**src/rtl/mem_access_pkg.sv**
```systemverilog
// mem_access_pkg: size codes, FSM states and beat-count helper shared by the load/store unit.
package mem_access_pkg;
   localparam logic [1:0] SZ_WORD = 2'd0;
   localparam logic [1:0] SZ_BYTE = 2'd1;
   localparam logic [1:0] SZ_HALF = 2'd2;
   typedef enum logic [1:0] {IDLE, XFER, DONE} state_t;
   function automatic logic [2:0] beats(input logic [1:0] size);
      return size == SZ_BYTE ? 3'd1 : size == SZ_HALF ? 3'd2 : 3'd4;
   endfunction
endpackage

```
**src/rtl/mem_extend.sv**
```systemverilog
// mem_extend: sign/zero extension of assembled load bytes to 32 bits.
module mem_extend
   import mem_access_pkg::*;
(
   input  logic [31:0] data,
   input  logic [1:0]  size,
   input  logic        sign,
   output logic [31:0] ext
);
   always_comb
      ext = size == SZ_BYTE ? {{24{sign & data[7]}}, data[7:0]} :
            size == SZ_HALF ? {{16{sign & data[15]}}, data[15:0]} : data;
endmodule

```
**src/rtl/mem_access.sv**
```systemverilog
// mem_access: byte-serial load/store unit for the memory stage.
// MEMACC_ALIGN_CHECK_EN enables misalignment faulting of half/word accesses.
module mem_access
   import mem_access_pkg::*;
#(
   parameter int ADDR_W = 32,
   parameter int DATA_W = 32
) (
   input  logic              i_clk,
   input  logic              i_rst,
   input  logic              i_start,
   input  logic              i_memtoreg,
   input  logic              i_memwrite,
   input  logic [1:0]        i_insize,
   input  logic              i_insign,
   input  logic [1:0]        i_outsize,
   input  logic [ADDR_W-1:0] i_addr,
   input  logic [DATA_W-1:0] i_wdata,
   output logic              o_busy,
   output logic              o_done,
   output logic [DATA_W-1:0] o_rdata,
   output logic              o_fault,
   output logic              o_bus_req,
   output logic              o_bus_we,
   output logic [ADDR_W-1:0] o_bus_addr,
   output logic [7:0]        o_bus_wdata,
   input  logic [7:0]        i_bus_rdata,
   input  logic              i_bus_ack
);
   state_t state, next;
   logic [1:0] cnt, size, sz_in;
   logic [ADDR_W-1:0] base;
   logic [DATA_W-1:0] wd, data, ext;
   logic sign, store, load, go, last, mis;

   // a store wins when both memtoreg and memwrite are set
   assign sz_in = i_memwrite ? i_outsize : i_insize;
   assign go = i_start && (i_memtoreg || i_memwrite);
   assign last = {1'b0, cnt} == beats(size) - 3'd1;

`ifdef MEMACC_ALIGN_CHECK_EN
   logic fault;
   assign mis = |(i_addr[1:0] & 2'(beats(sz_in) - 3'd1));
   assign o_fault = state == DONE && fault;
   always_ff @(posedge i_clk)
      if (i_rst) fault <= 1'b0;
      else if (state == IDLE && i_start) fault <= go && mis;
`else
   assign mis = 1'b0;
   assign o_fault = 1'b0;
`endif

   mem_extend u_ext (.data(data), .size(size), .sign(sign), .ext(ext));

   always_ff @(posedge i_clk) state <= i_rst ? IDLE : next;

   always_comb begin
      next = state;
      o_busy = state != IDLE || go;
      o_done = 1'b0;
      o_rdata = '0;
      o_bus_req = 1'b0;
      o_bus_we = 1'b0;
      o_bus_addr = '0;
      o_bus_wdata = '0;
      case (state)
         IDLE: if (i_start) next = go && !mis ? XFER : DONE;
         XFER: begin
            o_bus_req = 1'b1;
            o_bus_we = store;
            o_bus_addr = base + ADDR_W'(cnt);
            o_bus_wdata = wd[{cnt, 3'b000} +: 8];
            if (i_bus_ack && last) next = DONE;
         end
         default: begin
            o_done = 1'b1;
            o_rdata = load ? ext : '0;
            next = IDLE;
         end
      endcase
   end

   always_ff @(posedge i_clk)
      if (i_rst) begin
         cnt <= '0;
         base <= '0;
         wd <= '0;
         data <= '0;
         size <= SZ_WORD;
         sign <= 1'b0;
         store <= 1'b0;
         load <= 1'b0;
      end else if (state == IDLE && i_start) begin
         cnt <= '0;
         base <= i_addr;
         wd <= i_wdata;
         data <= '0;
         size <= sz_in;
         sign <= i_insign;
         store <= i_memwrite;
         load <= i_memtoreg && !i_memwrite;
      end else if (state == XFER && i_bus_ack) begin
         cnt <= cnt + 2'd1;
         if (load) data[{cnt, 3'b000} +: 8] <= i_bus_rdata;
      end
endmodule

```
**config.mk**
```make
export PLATFORM = asap7
export DESIGN_NAME = mem_access
export DESIGN_NICKNAME = d
export VERILOG_FILES = /design/src/rtl/mem_access_pkg.sv /design/src/rtl/mem_extend.sv /design/src/rtl/mem_access.sv
export SDC_FILE = /design/constraint.sdc
export NUM_CORES = 1
export LEC_CHECK = 0
export ABC_AREA = 0
export BUFFER_PORTS_ARGS = -buffer_cell BUFx2_ASAP7_75t_R
export CORE_UTILIZATION = 40
export CORNER = TC
export CTS_CLUSTER_DIAMETER = 50
export DETAILED_ROUTE_END_ITERATION = 10
export SYNTH_ARGS = -nofsm -noshare
export SYNTH_HDL_FRONTEND = slang
export SYNTH_SLANG_ARGS = --single-unit
```
**constraint.sdc**
```tcl
# times in ps, capacitances in fF
create_clock -name i_clk -period 650 [get_ports i_clk]
set_input_delay 130 -clock i_clk [delete_from_list [all_inputs] [get_ports i_clk]]
set_output_delay 130 -clock i_clk [all_outputs]
set_load 1 [all_outputs]
```
**asap7_excerpts/config.mk**
```make
# Some lines of asap7/config.mk
# The design's config.mk overrides what is set with ?=.
export DONT_USE_CELLS          = *x1p*_ASAP7* *xp*_ASAP7*
export DONT_USE_CELLS          += SDF* ICG*
export MIN_ROUTING_LAYER       ?= M2
export MIN_CLK_ROUTING_LAYER   ?= M4
export MAX_ROUTING_LAYER       ?= M7
```
**asap7_excerpts/tech.lef**
```lef
# Some lines of asap7/lef/asap7_tech_1x_201209.lef
LAYER M2
  TYPE ROUTING ;
  DIRECTION HORIZONTAL ;
  WIDTH 0.018 ;
  PITCH 0.045 0.036 ;
END M2
LAYER M3
  TYPE ROUTING ;
  DIRECTION VERTICAL ;
  PITCH 0.036 ;
  WIDTH 0.018 ;
END M3
LAYER M4
  TYPE ROUTING ;
  DIRECTION HORIZONTAL ;
  PITCH 0.048 ;
  WIDTH 0.024 ;
END M4
LAYER M5
  TYPE ROUTING ;
  DIRECTION VERTICAL ;
  PITCH 0.048 ;
  WIDTH 0.024 ;
END M5
LAYER M6
  TYPE ROUTING ;
  DIRECTION HORIZONTAL ;
  PITCH 0.064 ;
  WIDTH 0.032 ;
END M6
LAYER M7
  TYPE ROUTING ;
  DIRECTION VERTICAL ;
  PITCH 0.064 ;
  WIDTH 0.032 ;
  TYPE ROUTING ;
  DIRECTION VERTICAL ;
END M7
# Some lines of asap7/lef/asap7sc7p5t_28_R_1x_220121a.lef
SITE asap7sc7p5t
  CLASS CORE ;
  SIZE 0.054 BY 0.270 ;
END asap7sc7p5t
```
**asap7_excerpts/setRC.tcl**
```tcl
# Some lines of asap7/setRC.tcl
# kohm/um and fF/um, for estimates until the routed wires are extracted.
set_layer_rc -layer M2 -resistance 4.62311E-02 -capacitance 1.84542E-01
set_layer_rc -layer M3 -resistance 3.63251E-02 -capacitance 1.53955E-01
set_layer_rc -layer M4 -resistance 2.03083E-02 -capacitance 1.89434E-01
set_layer_rc -layer M5 -resistance 1.93005E-02 -capacitance 1.71593E-01
set_layer_rc -layer M6 -resistance 1.18619E-02 -capacitance 1.76146E-01
set_layer_rc -layer M7 -resistance 1.25311E-02 -capacitance 1.47030E-01
set_wire_rc -signal -resistance 3.23151E-02 -capacitance 1.73323E-01
set_wire_rc -clock -resistance 5.13971E-02 -capacitance 1.44549E-01
```
**asap7_excerpts/cells.lib**
```liberty
/* Parts of the Liberty data used for synthesis and timing (excerpt, values as in the source). It
   holds, for a selection of cell families, the type with the most instances after synthesis of the
   first run. It also covers part of the worst setup path after synthesis of the first run. Delay
   tables are given for some arcs of that path, cut to the rows and columns near its slews and
   loads. Of an arc's conditions, only those that set its delay on the path are kept. Units and
   nominal conditions, the same in each file, are given once. Other cells, attributes and tables are
   omitted. */
/* asap7/lib/NLDM/asap7sc7p5t_INVBUF_RVT_TT_nldm_220122.lib.gz */
library (asap7sc7p5t_INVBUF_RVT_TT_nldm_211120) {
  delay_model : table_lookup;
  capacitive_load_unit (1,ff);
  leakage_power_unit : "1pW";
  time_unit : "1ps";
  voltage_unit : "1V";
  input_threshold_pct_fall : 50;
  input_threshold_pct_rise : 50;
  nom_temperature : 25;
  nom_voltage : 0.7;
  output_threshold_pct_fall : 50;
  output_threshold_pct_rise : 50;
  slew_lower_threshold_pct_fall : 10;
  slew_lower_threshold_pct_rise : 10;
  slew_upper_threshold_pct_fall : 90;
  slew_upper_threshold_pct_rise : 90;
  operating_conditions (PVT_0P7V_25C) {
    process : 1;
    temperature : 25;
    voltage : 0.7;
  }
  lu_table_template (delay_template_7x7_x1) {
    variable_1 : input_net_transition;
    variable_2 : total_output_net_capacitance;
  }
  cell (BUFx2_ASAP7_75t_R) {
    area : 0.0729;
    leakage_power () {
      value : 136.426;
    }
    pin (Y) {
      direction : output;
      function : "A";
      timing () {
        related_pin : "A";
        timing_sense : positive_unate;
        timing_type : combinational;
        cell_fall (delay_template_7x7_x1) {
          index_1 ("20, 40");
          index_2 ("2.88, 5.76, 11.52");
          values ( \
            "26.8191, 32.0155, 41.7962", \
            "33.4216, 38.7057, 48.4234" \
          );
        }
      }
    }
    pin (A) {
      direction : input;
      capacitance : 0.534279;
    }
  }
  cell (INVx1_ASAP7_75t_R) {
    area : 0.04374;
    pin (Y) {
      direction : output;
      function : "!A";
      timing () {
        related_pin : "A";
        timing_sense : negative_unate;
        timing_type : combinational;
        cell_fall (delay_template_7x7_x1) {
          index_1 ("20, 40");
          index_2 ("2.88, 5.76, 11.52");
          values ( \
            "18.4017, 27.697, 46.399", \
            "24.5832, 35.049, 53.655" \
          );
        }
      }
    }
    pin (A) {
      direction : input;
      capacitance : 0.619928;
    }
  }
}
/* asap7/lib/NLDM/asap7sc7p5t_OA_RVT_TT_nldm_211120.lib.gz */
library (asap7sc7p5t_OA_RVT_TT_nldm_211120) {
  cell (OA211x2_ASAP7_75t_R) {
    area : 0.11664;
    leakage_power () {
      value : 158.446;
    }
    pin (Y) {
      direction : output;
      function : "(A1 * B * C) + (A2 * B * C)";
    }
    pin (A1) {
      direction : input;
      capacitance : 0.488092;
    }
    pin (A2) {
      direction : input;
      capacitance : 0.516908;
    }
    pin (B) {
      direction : input;
      capacitance : 0.393812;
    }
    pin (C) {
      direction : input;
      capacitance : 0.404454;
    }
  }
}
/* asap7/lib/NLDM/asap7sc7p5t_SEQ_RVT_TT_nldm_220123.lib */
library (asap7sc7p5t_SEQ_RVT_TT_nldm_220123) {
  lu_table_template (delay_template_7x7) {
    variable_1 : input_net_transition;
    variable_2 : total_output_net_capacitance;
  }
  cell (DFFHQNx1_ASAP7_75t_R) {
    area : 0.2916;
    leakage_power () {
      value : 229.737;
    }
    pin (QN) {
      direction : output;
      function : "IQN";
      timing () {
        related_pin : "CLK";
        timing_sense : non_unate;
        timing_type : rising_edge;
        cell_fall (delay_template_7x7) {
          index_1 ("5, 10, 20");
          index_2 ("1.44, 2.88");
          values ( \
            "50.6291, 58.9449", \
            "52.3665, 60.6831", \
            "55.6394, 63.9543" \
          );
        }
      }
    }
    pin (CLK) {
      direction : input;
      capacitance : 0.474736;
    }
    pin (D) {
      direction : input;
      capacitance : 0.558822;
    }
    ff (IQN,IQNN) {
      clocked_on : "CLK";
      next_state : "!D";
    }
  }
}
/* asap7/lib/NLDM/asap7sc7p5t_SIMPLE_RVT_TT_nldm_211120.lib.gz */
library (asap7sc7p5t_SIMPLE_RVT_TT_nldm_211120) {
  lu_table_template (delay_template_7x7_x1) {
    variable_1 : input_net_transition;
    variable_2 : total_output_net_capacitance;
  }
  cell (AND3x2_ASAP7_75t_R) {
    area : 0.10206;
    pin (Y) {
      direction : output;
      function : "(A * B * C)";
      timing () {
        related_pin : "B";
        timing_sense : positive_unate;
        timing_type : combinational;
        cell_fall (delay_template_7x7_x1) {
          index_1 ("10, 20");
          index_2 ("1.44, 2.88");
          values ( \
            "18.847, 21.6752", \
            "22.4304, 25.3431" \
          );
        }
      }
    }
    pin (A) {
      direction : input;
      capacitance : 0.590458;
    }
    pin (B) {
      direction : input;
      capacitance : 0.550805;
    }
    pin (C) {
      direction : input;
      capacitance : 0.584114;
    }
  }
  cell (FAx1_ASAP7_75t_R) {
    area : 0.20412;
    pin (CON) {
      direction : output;
      function : "(!A * !B) + (!A * !CI) + (!B * !CI)";
      timing () {
        related_pin : "CI";
        timing_sense : negative_unate;
        timing_type : combinational;
        when : "(!A * B)";
        cell_rise (delay_template_7x7_x1) {
          index_1 ("10, 20");
          index_2 ("0.72, 1.44");
          values ( \
            "20.0723, 25.8776", \
            "23.0903, 28.9828" \
          );
        }
      }
    }
    pin (SN) {
      direction : output;
      function : "(A * B * !CI) + (A * !B * CI) + (!A * B * CI) + (!A * !B * !CI)";
    }
    pin (A) {
      direction : input;
      capacitance : 1.82696;
    }
    pin (B) {
      direction : input;
      capacitance : 1.99671;
    }
    pin (CI) {
      direction : input;
      capacitance : 1.49446;
    }
  }
  cell (NAND2x1_ASAP7_75t_R) {
    area : 0.08748;
    leakage_power () {
      value : 91.2355;
    }
    pin (Y) {
      direction : output;
      function : "(!A) + (!B)";
    }
    pin (A) {
      direction : input;
      capacitance : 0.990183;
    }
    pin (B) {
      direction : input;
      capacitance : 0.990331;
    }
  }
  cell (OR3x1_ASAP7_75t_R) {
    area : 0.08748;
    pin (Y) {
      direction : output;
      function : "(A) + (B) + (C)";
      timing () {
        related_pin : "C";
        timing_sense : positive_unate;
        timing_type : combinational;
        cell_fall (delay_template_7x7_x1) {
          index_1 ("5, 10, 20");
          index_2 ("0.72, 1.44, 2.88");
          values ( \
            "27.9606, 31.5357, 37.4773", \
            "29.074, 32.6708, 38.621", \
            "31.1625, 34.7543, 40.6799" \
          );
        }
      }
    }
    pin (A) {
      direction : input;
      capacitance : 0.591509;
    }
    pin (B) {
      direction : input;
      capacitance : 0.553062;
    }
    pin (C) {
      direction : input;
      capacitance : 0.553348;
    }
  }
}
```
==> Cells and area after synthesis of the first run, for the excerpt's cell types <==
{ "synth_cell_usage": {"columns": ["cell_type", "count", "total_area_um2"], "rows": [
  ["OA211x2", 119, 13.880],
  ["NAND2x1", 107, 9.360],
  ["DFFHQNx1", 105, 30.618],
  ["BUFx2", 50, 3.645],
  ["INVx1", 31, 1.356],
  ["OR3x1", 24, 2.100],
  ["AND3x2", 5, 0.510],
  ["FAx1", 1, 0.204],
  ["types not in the excerpt (20)", 227, 22.555],
  ["total", 669, 84.229]
]} }

==> Worst setup path after synthesis of the first run, arc by arc <==
Ideal clock, no wire load.
{ "synth_launch": {"kind": "reg-to-output", "launch_clk_at_ps": 0.0} }
{ "synth_path_arcs": {"columns": ["cell_type", "arc", "edge_in_out", "input_transition_ps", "fanout", "load_cap_fF", "arc_delay_ps", "out_arrival_ps"], "rows": [
  ["DFFHQNx1", "CLK to QN", "rise to fall", 0.0, 4, 2.42, 54.6, 54.6],
  ["BUFx2", "A to Y", "fall to fall", 31.8, 10, 7.33, 38.6, 93.2],
  ["BUFx2", "A to Y", "fall to fall", 29.1, 10, 5.17, 34.0, 127.2],
  ["OR2x2", "B to Y", "fall to fall", 22.1, 1, 1.49, 28.1, 155.2],
  ["FAx1", "CI to CON", "fall to rise", 11.8, 1, 0.62, 19.8, 175.0],
  ["INVx1", "A to Y", "rise to fall", 37.0, 6, 3.67, 26.5, 201.5],
  ["OR4x1", "B to Y", "fall to fall", 31.7, 1, 0.63, 39.8, 241.3],
  ["BUFx3", "A to Y", "fall to fall", 13.7, 9, 5.67, 25.5, 266.8],
  ["OR4x1", "A to Y", "fall to fall", 17.3, 1, 0.63, 33.7, 300.6],
  ["BUFx3", "A to Y", "fall to fall", 13.5, 9, 6.71, 26.7, 327.2],
  ["OR3x1", "C to Y", "fall to fall", 19.6, 1, 0.54, 30.2, 357.4],
  ["AND3x2", "B to Y", "fall to fall", 11.6, 1, 1.00, 18.6, 376.0]
]} }
{ "synth_capture": {"arrival_time_ps": 376.0, "required_time_ps": 520.0, "path_slack_ps": 144.0} }

==> flow_summary.toml, run 1 <==
[global_routing]
grt_pass1_vias = 6247
overflow = 0
maximum_number_of_pins_on_one_net_before_global_route_repair = 96
grt_usage_pct = 8.726
grt_pass1_wl_mm = 3.060

[die]
floorplan.core_area_sq_um = 207.1
die_w_um = 16.51
die_area_sq_um = 272.6
boundary_pins = 160
dieHeight_um = 16.51
floorplan.rows = 53
floorplan.initialDensity_pct = 40.67

[clock_tree]
cts_tree = "done"
cts.path.max_buffers = 2
clk_slew_on_worst_s_h_paths_ps = 33
post_cts_hold_buffer_count = 0
sink_count_of_the_clock_tree = 105
cts_inserted_buffers = 9
postCtsResizedCells = 0
clock-root-buffer = "BUFx4_ASAP7_75t_R"
postCtsSetupBuffers = 0
insertion_delay_ps = 68
h_tree_depth_reported_by_cts = 3

[sta]
finalWorstPathRequiredPeriod_ps = 588.4
fin_worst_skew_ps = 5.068
period_share_pct = 90.52
worst_slew_pin_slew_ps = 205.4
worst_slew_margin_relative_to_its_limit_pct = 35.81
finalHoldViolations = 0
max_freq_mhz = 1700
drv_slew = 0
tns_ps = 0
final-setup-viol-count = 0
rsz0062_at_grt = "false"
timing.hold.ws_ps = 71.24

[routing]
drt-m2-wl_um = 778
ant_nets = 0
m4_wirelength_um = 184
route.detailed.drc = 0
detail_route.wl_per_cell_um = 2.198
finalWirelength_mm = 1.954
detail_route.vias_per_cell = 7.348
num_vias = 6532
m3RoutedLength_um = 888
drt_pass1_iterations = 4
drt_first_iter_violations = 282
top_layer = "M5"

[setup_path]
critPathMaxFanout = 14
critical_path.reg2reg.endpoint = "data[15]"
timing_worst_setup_path_type = "flip-flop to primary output"
worstSetupEndpointType = "primary output"
worstSetupStartpoint = "cnt[1]"
r2r_start = "state[1]"
required_arrival_time_at_the_worst_endpoint_ps = 520
reg2reg_depth = 3
timing.critical_path.arrival_ps = 458
timing.reg2reg.setup_slack_ps = 234
critPathCapture = "o_bus_addr[25]"
startpoint_type = "flip-flop"

[synth]
synth_area_per_cell_sq_um = 0.1259
netlist_instances = 669
yosysSeqAreaShare_pct = 36.35
mappedNetlistArea_sq_um = 84.23
synth_cell_types = 28
post_synthesis_async_set_or_reset_flop_share_pct = 0
ys_ff_latch = 105
syn-num-nets = 753
synthFlopType = "DFFHQNx1_ASAP7_75t_R"
synth_warnings = 1

[finish]
n_fill_cell = 1116
post_route_cells_drive_above_1_share_pct = 48.40
layout_common_cells = "BUFx2_ASAP7_75t_R, OA211x2_ASAP7_75t_R, NAND2x1_ASAP7_75t_R"
finalNetCount = 862
n_antenna_cell = 0
final_core_utilization_pct = 46.52
layout.cells.most_common = "BUFx2_ASAP7_75t_R"
layout-area-overhead-vs-synth_pct = 14.38

[placement]
hpwlAfterDp_mm = 1.430
number_of_input_and_output_port_buffers_inserted = 158
gpl.final_weighted_congestion = 0.5712

[power]
powerDensity_mw_per_mm2 = 4329
power_leakage_nw = 87.40
max-vdd-ir-drop_mv = 1.194

[run]
maxCapViolCount = 0

[min_path]
holdCritPathClass = "input pin to flip-flop"

[status]
run_status = "finished, final reports clean"
[critical path, cell delays in order, from the launching register on]
cell                  delay (ps)
DFFHQNx1_ASAP7_75t_R          98
FAx1_ASAP7_75t_R              38
INVx1_ASAP7_75t_R             31
OR4x1_ASAP7_75t_R             69
OR4x1_ASAP7_75t_R             74
OR3x1_ASAP7_75t_R             38
AND3x2_ASAP7_75t_R            18
BUFx2_ASAP7_75t_R             21
[where the power goes]
part | switching, mW | internal, mW
Clock | 0.0715 | 0.0337
Sequential | 0.0171 | 0.209
Combinational | 0.0406 | 0.0446
[through the flow]
stage	std cells	area [sq um]	total power [mW]	worst slack (ps)
2_1_floorplan	669	84.23	0.3022	144.0
3_3_place_gp	873	94.27	0.3192	140.9
3_5_place_dp	873	94.27	0.3199	141.3
4_1_cts	889	96.34	0.4196	59.77
5_1_grt	889	96.34	0.4302	40.65
6_report	889	96.34	0.4171	61.61
[worst min-delay path by stage]
stage,from,to,slack (ps),cells after the start
2_1_floorplan,state[1],state[1],74,2
5_1_grt,i_rst,state[0],66,2
3_3_place_gp,wd[31],wd[31],76,2
4_1_cts,i_rst,state[0],69,2
3_5_place_dp,wd[12],wd[12],76,2
6_report,i_rst,state[0],71,2
[sequential cells by signal, indices dropped and copies added (netlist names)]
register and flops:
base 32, data 32, wd 32, cnt 2, size 2, state 2, load 1, sign 1
store 1
[metal layers]
layer | GRT usage, % | up-vias
M7 | 0 | -
M2 | 19.94 | 3504
M1 | - | 2570
M4 | 3.254 | 105
M5 | 2.948 | 0
M3 | 16.61 | 353
M6 | 0 | 0
[synth_stat cells (11+ instances only)]
library cell | n | area (sq um)
OA211x2_ASAP7_75t_R | 119 | 13.88
NAND2x1_ASAP7_75t_R | 107 | 9.360
DFFHQNx1_ASAP7_75t_R | 105 | 30.62
BUFx2_ASAP7_75t_R | 50 | 3.645
AO21x1_ASAP7_75t_R | 38 | 3.324
OR2x2_ASAP7_75t_R | 32 | 2.799
INVx1_ASAP7_75t_R | 31 | 1.356
OR3x1_ASAP7_75t_R | 24 | 2.100
AND3x1_ASAP7_75t_R | 21 | 1.837
NOR2x1_ASAP7_75t_R | 21 | 1.837
AOI21x1_ASAP7_75t_R | 18 | 2.100
OA21x2_ASAP7_75t_R | 17 | 1.735
OR4x1_ASAP7_75t_R | 16 | 1.633
BUFx3_ASAP7_75t_R | 12 | 1.050
AND2x2_ASAP7_75t_R | 11 | 0.9623
OAI21x1_ASAP7_75t_R | 11 | 1.283
[layout make-up]
class                   count  area, sq um  area share [%]
repair buffers            162        11.93           12.38
clock inverters             6        1.079           1.120
clock buffers              10       0.9914           1.029
flip-flops and latches    105        30.62           31.78
inverters                  31        1.371           1.423
multi-input cells         468        47.22           49.02
well taps                 106        3.091           3.208
tie cells                   1      0.04374         0.04540
[cells by family (layout without fill, tap and decap cells)]
logic type	count (synthesis)	in the layout	synth area share, %
buf+inv	95	209	7.530
other cells	1	1	0.05193
flops	105	105	36.35
fa+ha+maj	1	1	0.2423
compound gates	203	203	26.50
simple gates	253	253	27.23
xor+xnor	11	11	2.095
No activity file was read; power rests on OpenSTA's default activity.
==> run 2, diff against run 1 <==
--- a/config.mk
+++ b/config.mk
@@ -7,9 +7,10 @@
 export LEC_CHECK = 0
 export ABC_AREA = 0
 export BUFFER_PORTS_ARGS = -buffer_cell BUFx2_ASAP7_75t_R
+export CORE_ASPECT_RATIO = 0.7
 export CORE_UTILIZATION = 40
 export CORNER = TC
-export CTS_CLUSTER_DIAMETER = 50
+export CTS_CLUSTER_DIAMETER = 8
 export DETAILED_ROUTE_END_ITERATION = 10
 export SYNTH_ARGS = -nofsm -noshare
 export SYNTH_HDL_FRONTEND = slang
==> constraint.sdc (replaced) <==
# times in ps, capacitances in fF
create_clock -name i_clk -period 730 [get_ports i_clk]
set_input_delay 146 -clock i_clk [delete_from_list [all_inputs] [get_ports i_clk]]
set_output_delay 146 -clock i_clk [all_outputs]
set_load 1 [all_outputs]
==> flow_summary.toml, run 2 (synthesis gave the netlist of run 1 again) <==
[clock_tree]
clk_slew_on_worst_s_h_paths_ps = 35
h_tree_depth_reported_by_cts = 3
post_cts_hold_buffer_count = 0
clock-root-buffer = "BUFx4_ASAP7_75t_R"
postCtsResizedCells = 0
sink_count_of_the_clock_tree = 105
cts_tree = "done"
postCtsSetupBuffers = 0
cts.path.max_buffers = 2
cts_inserted_buffers = 9
insertion_delay_ps = 70

[finish]
instances_no_fill = 871
layout_common_cells = "BUFx2_ASAP7_75t_R, OA211x2_ASAP7_75t_R, NAND2x1_ASAP7_75t_R"
register_area_sq_um = 30.62
finalNetCount = 863
final_core_utilization_pct = 46.69
multiInputGateArea_sq_um = 47.22
biggestRegsByFlops = "base (32), data (32), wd (32)"
n_fill_cell = 1088
n_antenna_cell = 0
layout.cells.most_common = "BUFx2_ASAP7_75t_R"
post_route_cells_drive_above_1_share_pct = 48.40
layout-area-overhead-vs-synth_pct = 13.80

[setup_path]
worstSetupEndpointType = "primary output"
critical_path.reg2reg.endpoint = "data[6]"
slowest_delay_ps = 97
critPathCapture = "o_bus_addr[30]"
timing.critical_path.arrival_ps = 463
timing.reg2reg.setup_slack_ps = 313
timing_worst_setup_path_type = "flip-flop to primary output"
required_arrival_time_at_the_worst_endpoint_ps = 584
crit_slowest_cell = "DFFHQNx1_ASAP7_75t_R"
startpoint_type = "flip-flop"
critical_path.cell_chain = "FAx1, INVx1, OR4x1, OR5x1, OA211x2, AO21x1, BUFx2"
worstSetupStartpoint = "cnt[1]"
reg2reg_depth = 3
r2r_start = "state[1]"
critPathMaxFanout = 14

[sta]
period_share_pct = 83.38
fin_worst_skew_ps = 5.756
worst_slew_pin_slew_ps = 225.8
final-setup-viol-count = 0
rsz0062_at_grt = "false"
timing.hold.ws_ps = 74.98
drv_slew = 0
worst_slew_margin_relative_to_its_limit_pct = 29.43
finalHoldViolations = 0
tns_ps = 0
finalWorstPathRequiredPeriod_ps = 608.7
max_freq_mhz = 1643

[power]
power_leakage_nw = 87.38
max-vdd-ir-drop_mv = 1.052
powerDensity_mw_per_mm2 = 3893

[routing]
route.detailed.drc = 0
num_vias = 6603
drt_first_iter_violations = 250
detail_route.wl_per_cell_um = 2.315
drt_pass1_iterations = 4
ant_nets = 0
finalWirelength_mm = 2.016
detail_route.vias_per_cell = 7.581

[die]
floorplan.initialDensity_pct = 41.03
dieHeight_um = 14.14
floorplan.core_area_sq_um = 205.3
die_area_sq_um = 273.5
boundary_pins = 160
die_w_um = 19.34
floorplan.rows = 44

[placement]
numPlacedInstances = 856
gpl.final_weighted_congestion = 0.5227
number_of_input_and_output_port_buffers_inserted = 158
hpwlAfterDp_mm = 1.478

[min_path]
hold-path-cell-count = 2
holdCritPathClass = "flip-flop to flip-flop"

[status]
run_status = "finished, final reports clean"

[run]
maxCapViolCount = 0

[global_routing]
grt_usage_pct = 8.971
maximum_number_of_pins_on_one_net_before_global_route_repair = 73
grt_pass1_vias = 6278
grt_pass1_wl_mm = 3.113
overflow = 0
-- run 2: area by class of cell --
cell class | count | share of cell area (%)
inverter | 31 | 1.430
sequential | 105 | 31.94
timing repair buffer | 163 | 12.47
clock inverter | 6 | 1.202
tap | 88 | 2.677
clock buffer | 9 | 0.9583
multi-input combinational | 468 | 49.27
tie | 1 | 0.04563
-- run 2: worst min-delay path by stage --
stage	start	end
after CTS	wd[30]	wd[30]
after detailed placement	wd[28]	wd[28]
final	wd[30]	wd[30]
after global routing	wd[10]	wd[10]
after floorplan	state[1]	state[1]
after global placement	wd[25]	wd[25]
-- run 2: per-layer routing --
| layer | routed length (um) | vias up | GRT usage, % |
|---|---|---|---|
| M2 | 829 | 3511 | 21.64 |
| M5 | 109 | 0 | 3.096 |
| M3 | 860 | 414 | 15.69 |
| M7 | 0 | - | 0 |
| M6 | 0 | 0 | 0 |
| M4 | 217 | 107 | 3.711 |
| M1 | - | 2571 | - |
-- run 2: power by group --
part           switching, mW  internal [mW]  total [mW]
Clock                 0.0660         0.0290      0.0950
Sequential            0.0151          0.186       0.202
Combinational         0.0366         0.0398      0.0765
-- run 2: per-stage QoR --
| stage | setup slack, ps | power (mW) | instance area (sq um) |
|---|---|---|---|
| after floorplan | 208.0 | 0.2691 | 84.23 |
| after global placement | 207.6 | 0.2847 | 93.78 |
| after detailed placement | 202.7 | 0.2854 | 93.78 |
| after CTS | 120.0 | 0.3747 | 95.85 |
| after global routing | 103.3 | 0.3855 | 95.85 |
| final | 121.3 | 0.3731 | 95.85 |
-- run 2: critical path, delay by kind of cell, from the launching register on --
kind	cells	cell delay [ps]
and+or+nand+nor	2	142
DFF	1	97
AOI/OAI and AO/OA	2	62
buffers and inverters	2	51
adders and majority gates	1	37
==> run 3, diff against run 2 <==
==> constraint.sdc (replaced) <==
# times in ps, capacitances in fF
create_clock -name i_clk -period 610 [get_ports i_clk]
set_input_delay 122 -clock i_clk [delete_from_list [all_inputs] [get_ports i_clk]]
set_output_delay 122 -clock i_clk [all_outputs]
set_load 1 [all_outputs]
==> flow_summary.toml, run 3 (synthesis gave the netlist of run 1 again) <==
[sta]
max_freq_mhz = 1714
fin_worst_skew_ps = 5.007
period_share_pct = 95.66
worst_slew_margin_relative_to_its_limit_pct = 31.96
finalWorstPathRequiredPeriod_ps = 583.5
worst_slew_pin_slew_ps = 217.7
final-setup-viol-count = 0
rsz0062_at_grt = "false"
finalHoldViolations = 0
tns_ps = 0
drv_slew = 0

[finish]
finalNetCount = 863
n_antenna_cell = 0
biggestRegsByFlops = "base (32), data (32), wd (32)"
layout.cells.most_common = "BUFx2_ASAP7_75t_R"
post_route_cells_drive_above_1_share_pct = 48.47
layout_common_cells = "BUFx2_ASAP7_75t_R, OA211x2_ASAP7_75t_R, NAND2x1_ASAP7_75t_R"
n_fill_cell = 1054
layout-area-overhead-vs-synth_pct = 14.09
instances_no_fill = 872

[routing]
num_vias = 6594
drt_first_iter_violations = 212
finalWirelength_mm = 1.980
detail_route.wl_per_cell_um = 2.271
detail_route.vias_per_cell = 7.562
drt_pass1_iterations = 4
ant_nets = 0
route.detailed.drc = 0

[power]
power_leakage_nw = 87.38
powerDensity_mw_per_mm2 = 4638
max-vdd-ir-drop_mv = 1.355

[run]
maxCapViolCount = 0

[placement]
hpwlAfterDp_mm = 1.466
numPlacedInstances = 856
number_of_input_and_output_port_buffers_inserted = 158
gpl.final_weighted_congestion = 0.5348

[status]
run_status = "finished, final reports clean"

[global_routing]
overflow = 0
grt_usage_pct = 8.754
grt_pass1_vias = 6132
maximum_number_of_pins_on_one_net_before_global_route_repair = 80
grt_pass1_wl_mm = 3.049

[clock_tree]
cts_tree = "done"
post_cts_hold_buffer_count = 0
h_tree_depth_reported_by_cts = 3
cts.path.max_buffers = 2
postCtsResizedCells = 0
clock-root-buffer = "BUFx4_ASAP7_75t_R"
postCtsSetupBuffers = 0
clk_slew_on_worst_s_h_paths_ps = 33
cts_inserted_buffers = 9
sink_count_of_the_clock_tree = 105
insertion_delay_ps = 69

[die]
boundary_pins = 160
floorplan.rows = 44
floorplan.core_area_sq_um = 205.3
dieHeight_um = 14.14
die_w_um = 19.34
die_area_sq_um = 273.5
floorplan.initialDensity_pct = 41.03

[setup_path]
worstSetupEndpointType = "primary output"
critPathMaxFanout = 14
startpoint_type = "flip-flop"
timing.critical_path.arrival_ps = 462
timing_worst_setup_path_type = "flip-flop to primary output"
required_arrival_time_at_the_worst_endpoint_ps = 488

[min_path]
holdCritPathClass = "input pin to flip-flop"
[run 3: cell types whose count changed in the layout (fill, tap and decap cells not counted), sizes merged]
| cell | delta |
|---|---|
| BUF | +1 |
| CKINVDC | +1 |
| INV | -1 |
[run 3: metrics by stage]
step	utilization [%]	hold slack (ps)	setup slack (ps)	total power, mW	area (sq um)
detailed placement	45.68	75.76	107.2	0.3417	93.78
floorplan	-	73.62	112.0	0.3220	84.23
finish	46.81	62.09	26.45	0.4457	96.10
CTS	46.81	59.64	26.75	0.4490	96.10
global route	46.81	57.54	6.664	0.4605	96.10
global placement	45.68	75.43	112.4	0.3407	93.78
[run 3: metal layers]
| metal | global-route usage (%) | share of wire, % | vias to the layer above | routed length [um] |
|---|---|---|---|---|
| M6 | 0 | 0 | 0 | 0 |
| M3 | 15.64 | 43 | 402 | 860 |
| M5 | 2.819 | 4.9 | 0 | 98 |
| M4 | 3.175 | 11 | 103 | 209 |
| M7 | 0 | 0 | - | 0 |
| M1 | - | - | 2572 | - |
| M2 | 21.31 | 41 | 3517 | 812 |
[run 3: layout make-up]
| type | instances | area [sq um] | share of cell area, % |
|---|---|---|---|
| repair buffers | 163 | 11.96 | 12.44 |
| clock buffers | 10 | 0.9914 | 1.032 |
| well taps | 88 | 2.566 | 2.670 |
| tie cells | 1 | 0.04374 | 0.04552 |
| inverters | 31 | 1.371 | 1.426 |
| clock inverters | 6 | 1.327 | 1.381 |
| multi-input cells | 468 | 47.22 | 49.14 |
| flip-flops and latches | 105 | 30.62 | 31.86 |
[run 3: path summary, 6_finish.rpt]
kind | slack [ps] | cells after the start | endpoint | from
worst min register to register | 75 | 2 | wd[12] | wd[12]
worst min-delay path | 62 | 2 | state[0] | i_rst
worst max-delay path | 26 | 7 | o_bus_addr[30] | cnt[1]
worst max register to register | 197 | 3 | data[11] | state[1]
[run 3: report_power, final]
part | switching, mW | internal, mW
registers | 0.0181 | 0.223
clock network | 0.0770 | 0.0359
logic | 0.0437 | 0.0476
[run 3: critical path, stage by stage, from the launching register on]
cell,delay (ps)
DFFHQNx1_ASAP7_75t_R,97
FAx1_ASAP7_75t_R,38
INVx1_ASAP7_75t_R,31
OR4x1_ASAP7_75t_R,74
OR5x1_ASAP7_75t_R,67
OA211x2_ASAP7_75t_R,39
AO21x1_ASAP7_75t_R,24
BUFx2_ASAP7_75t_R,20
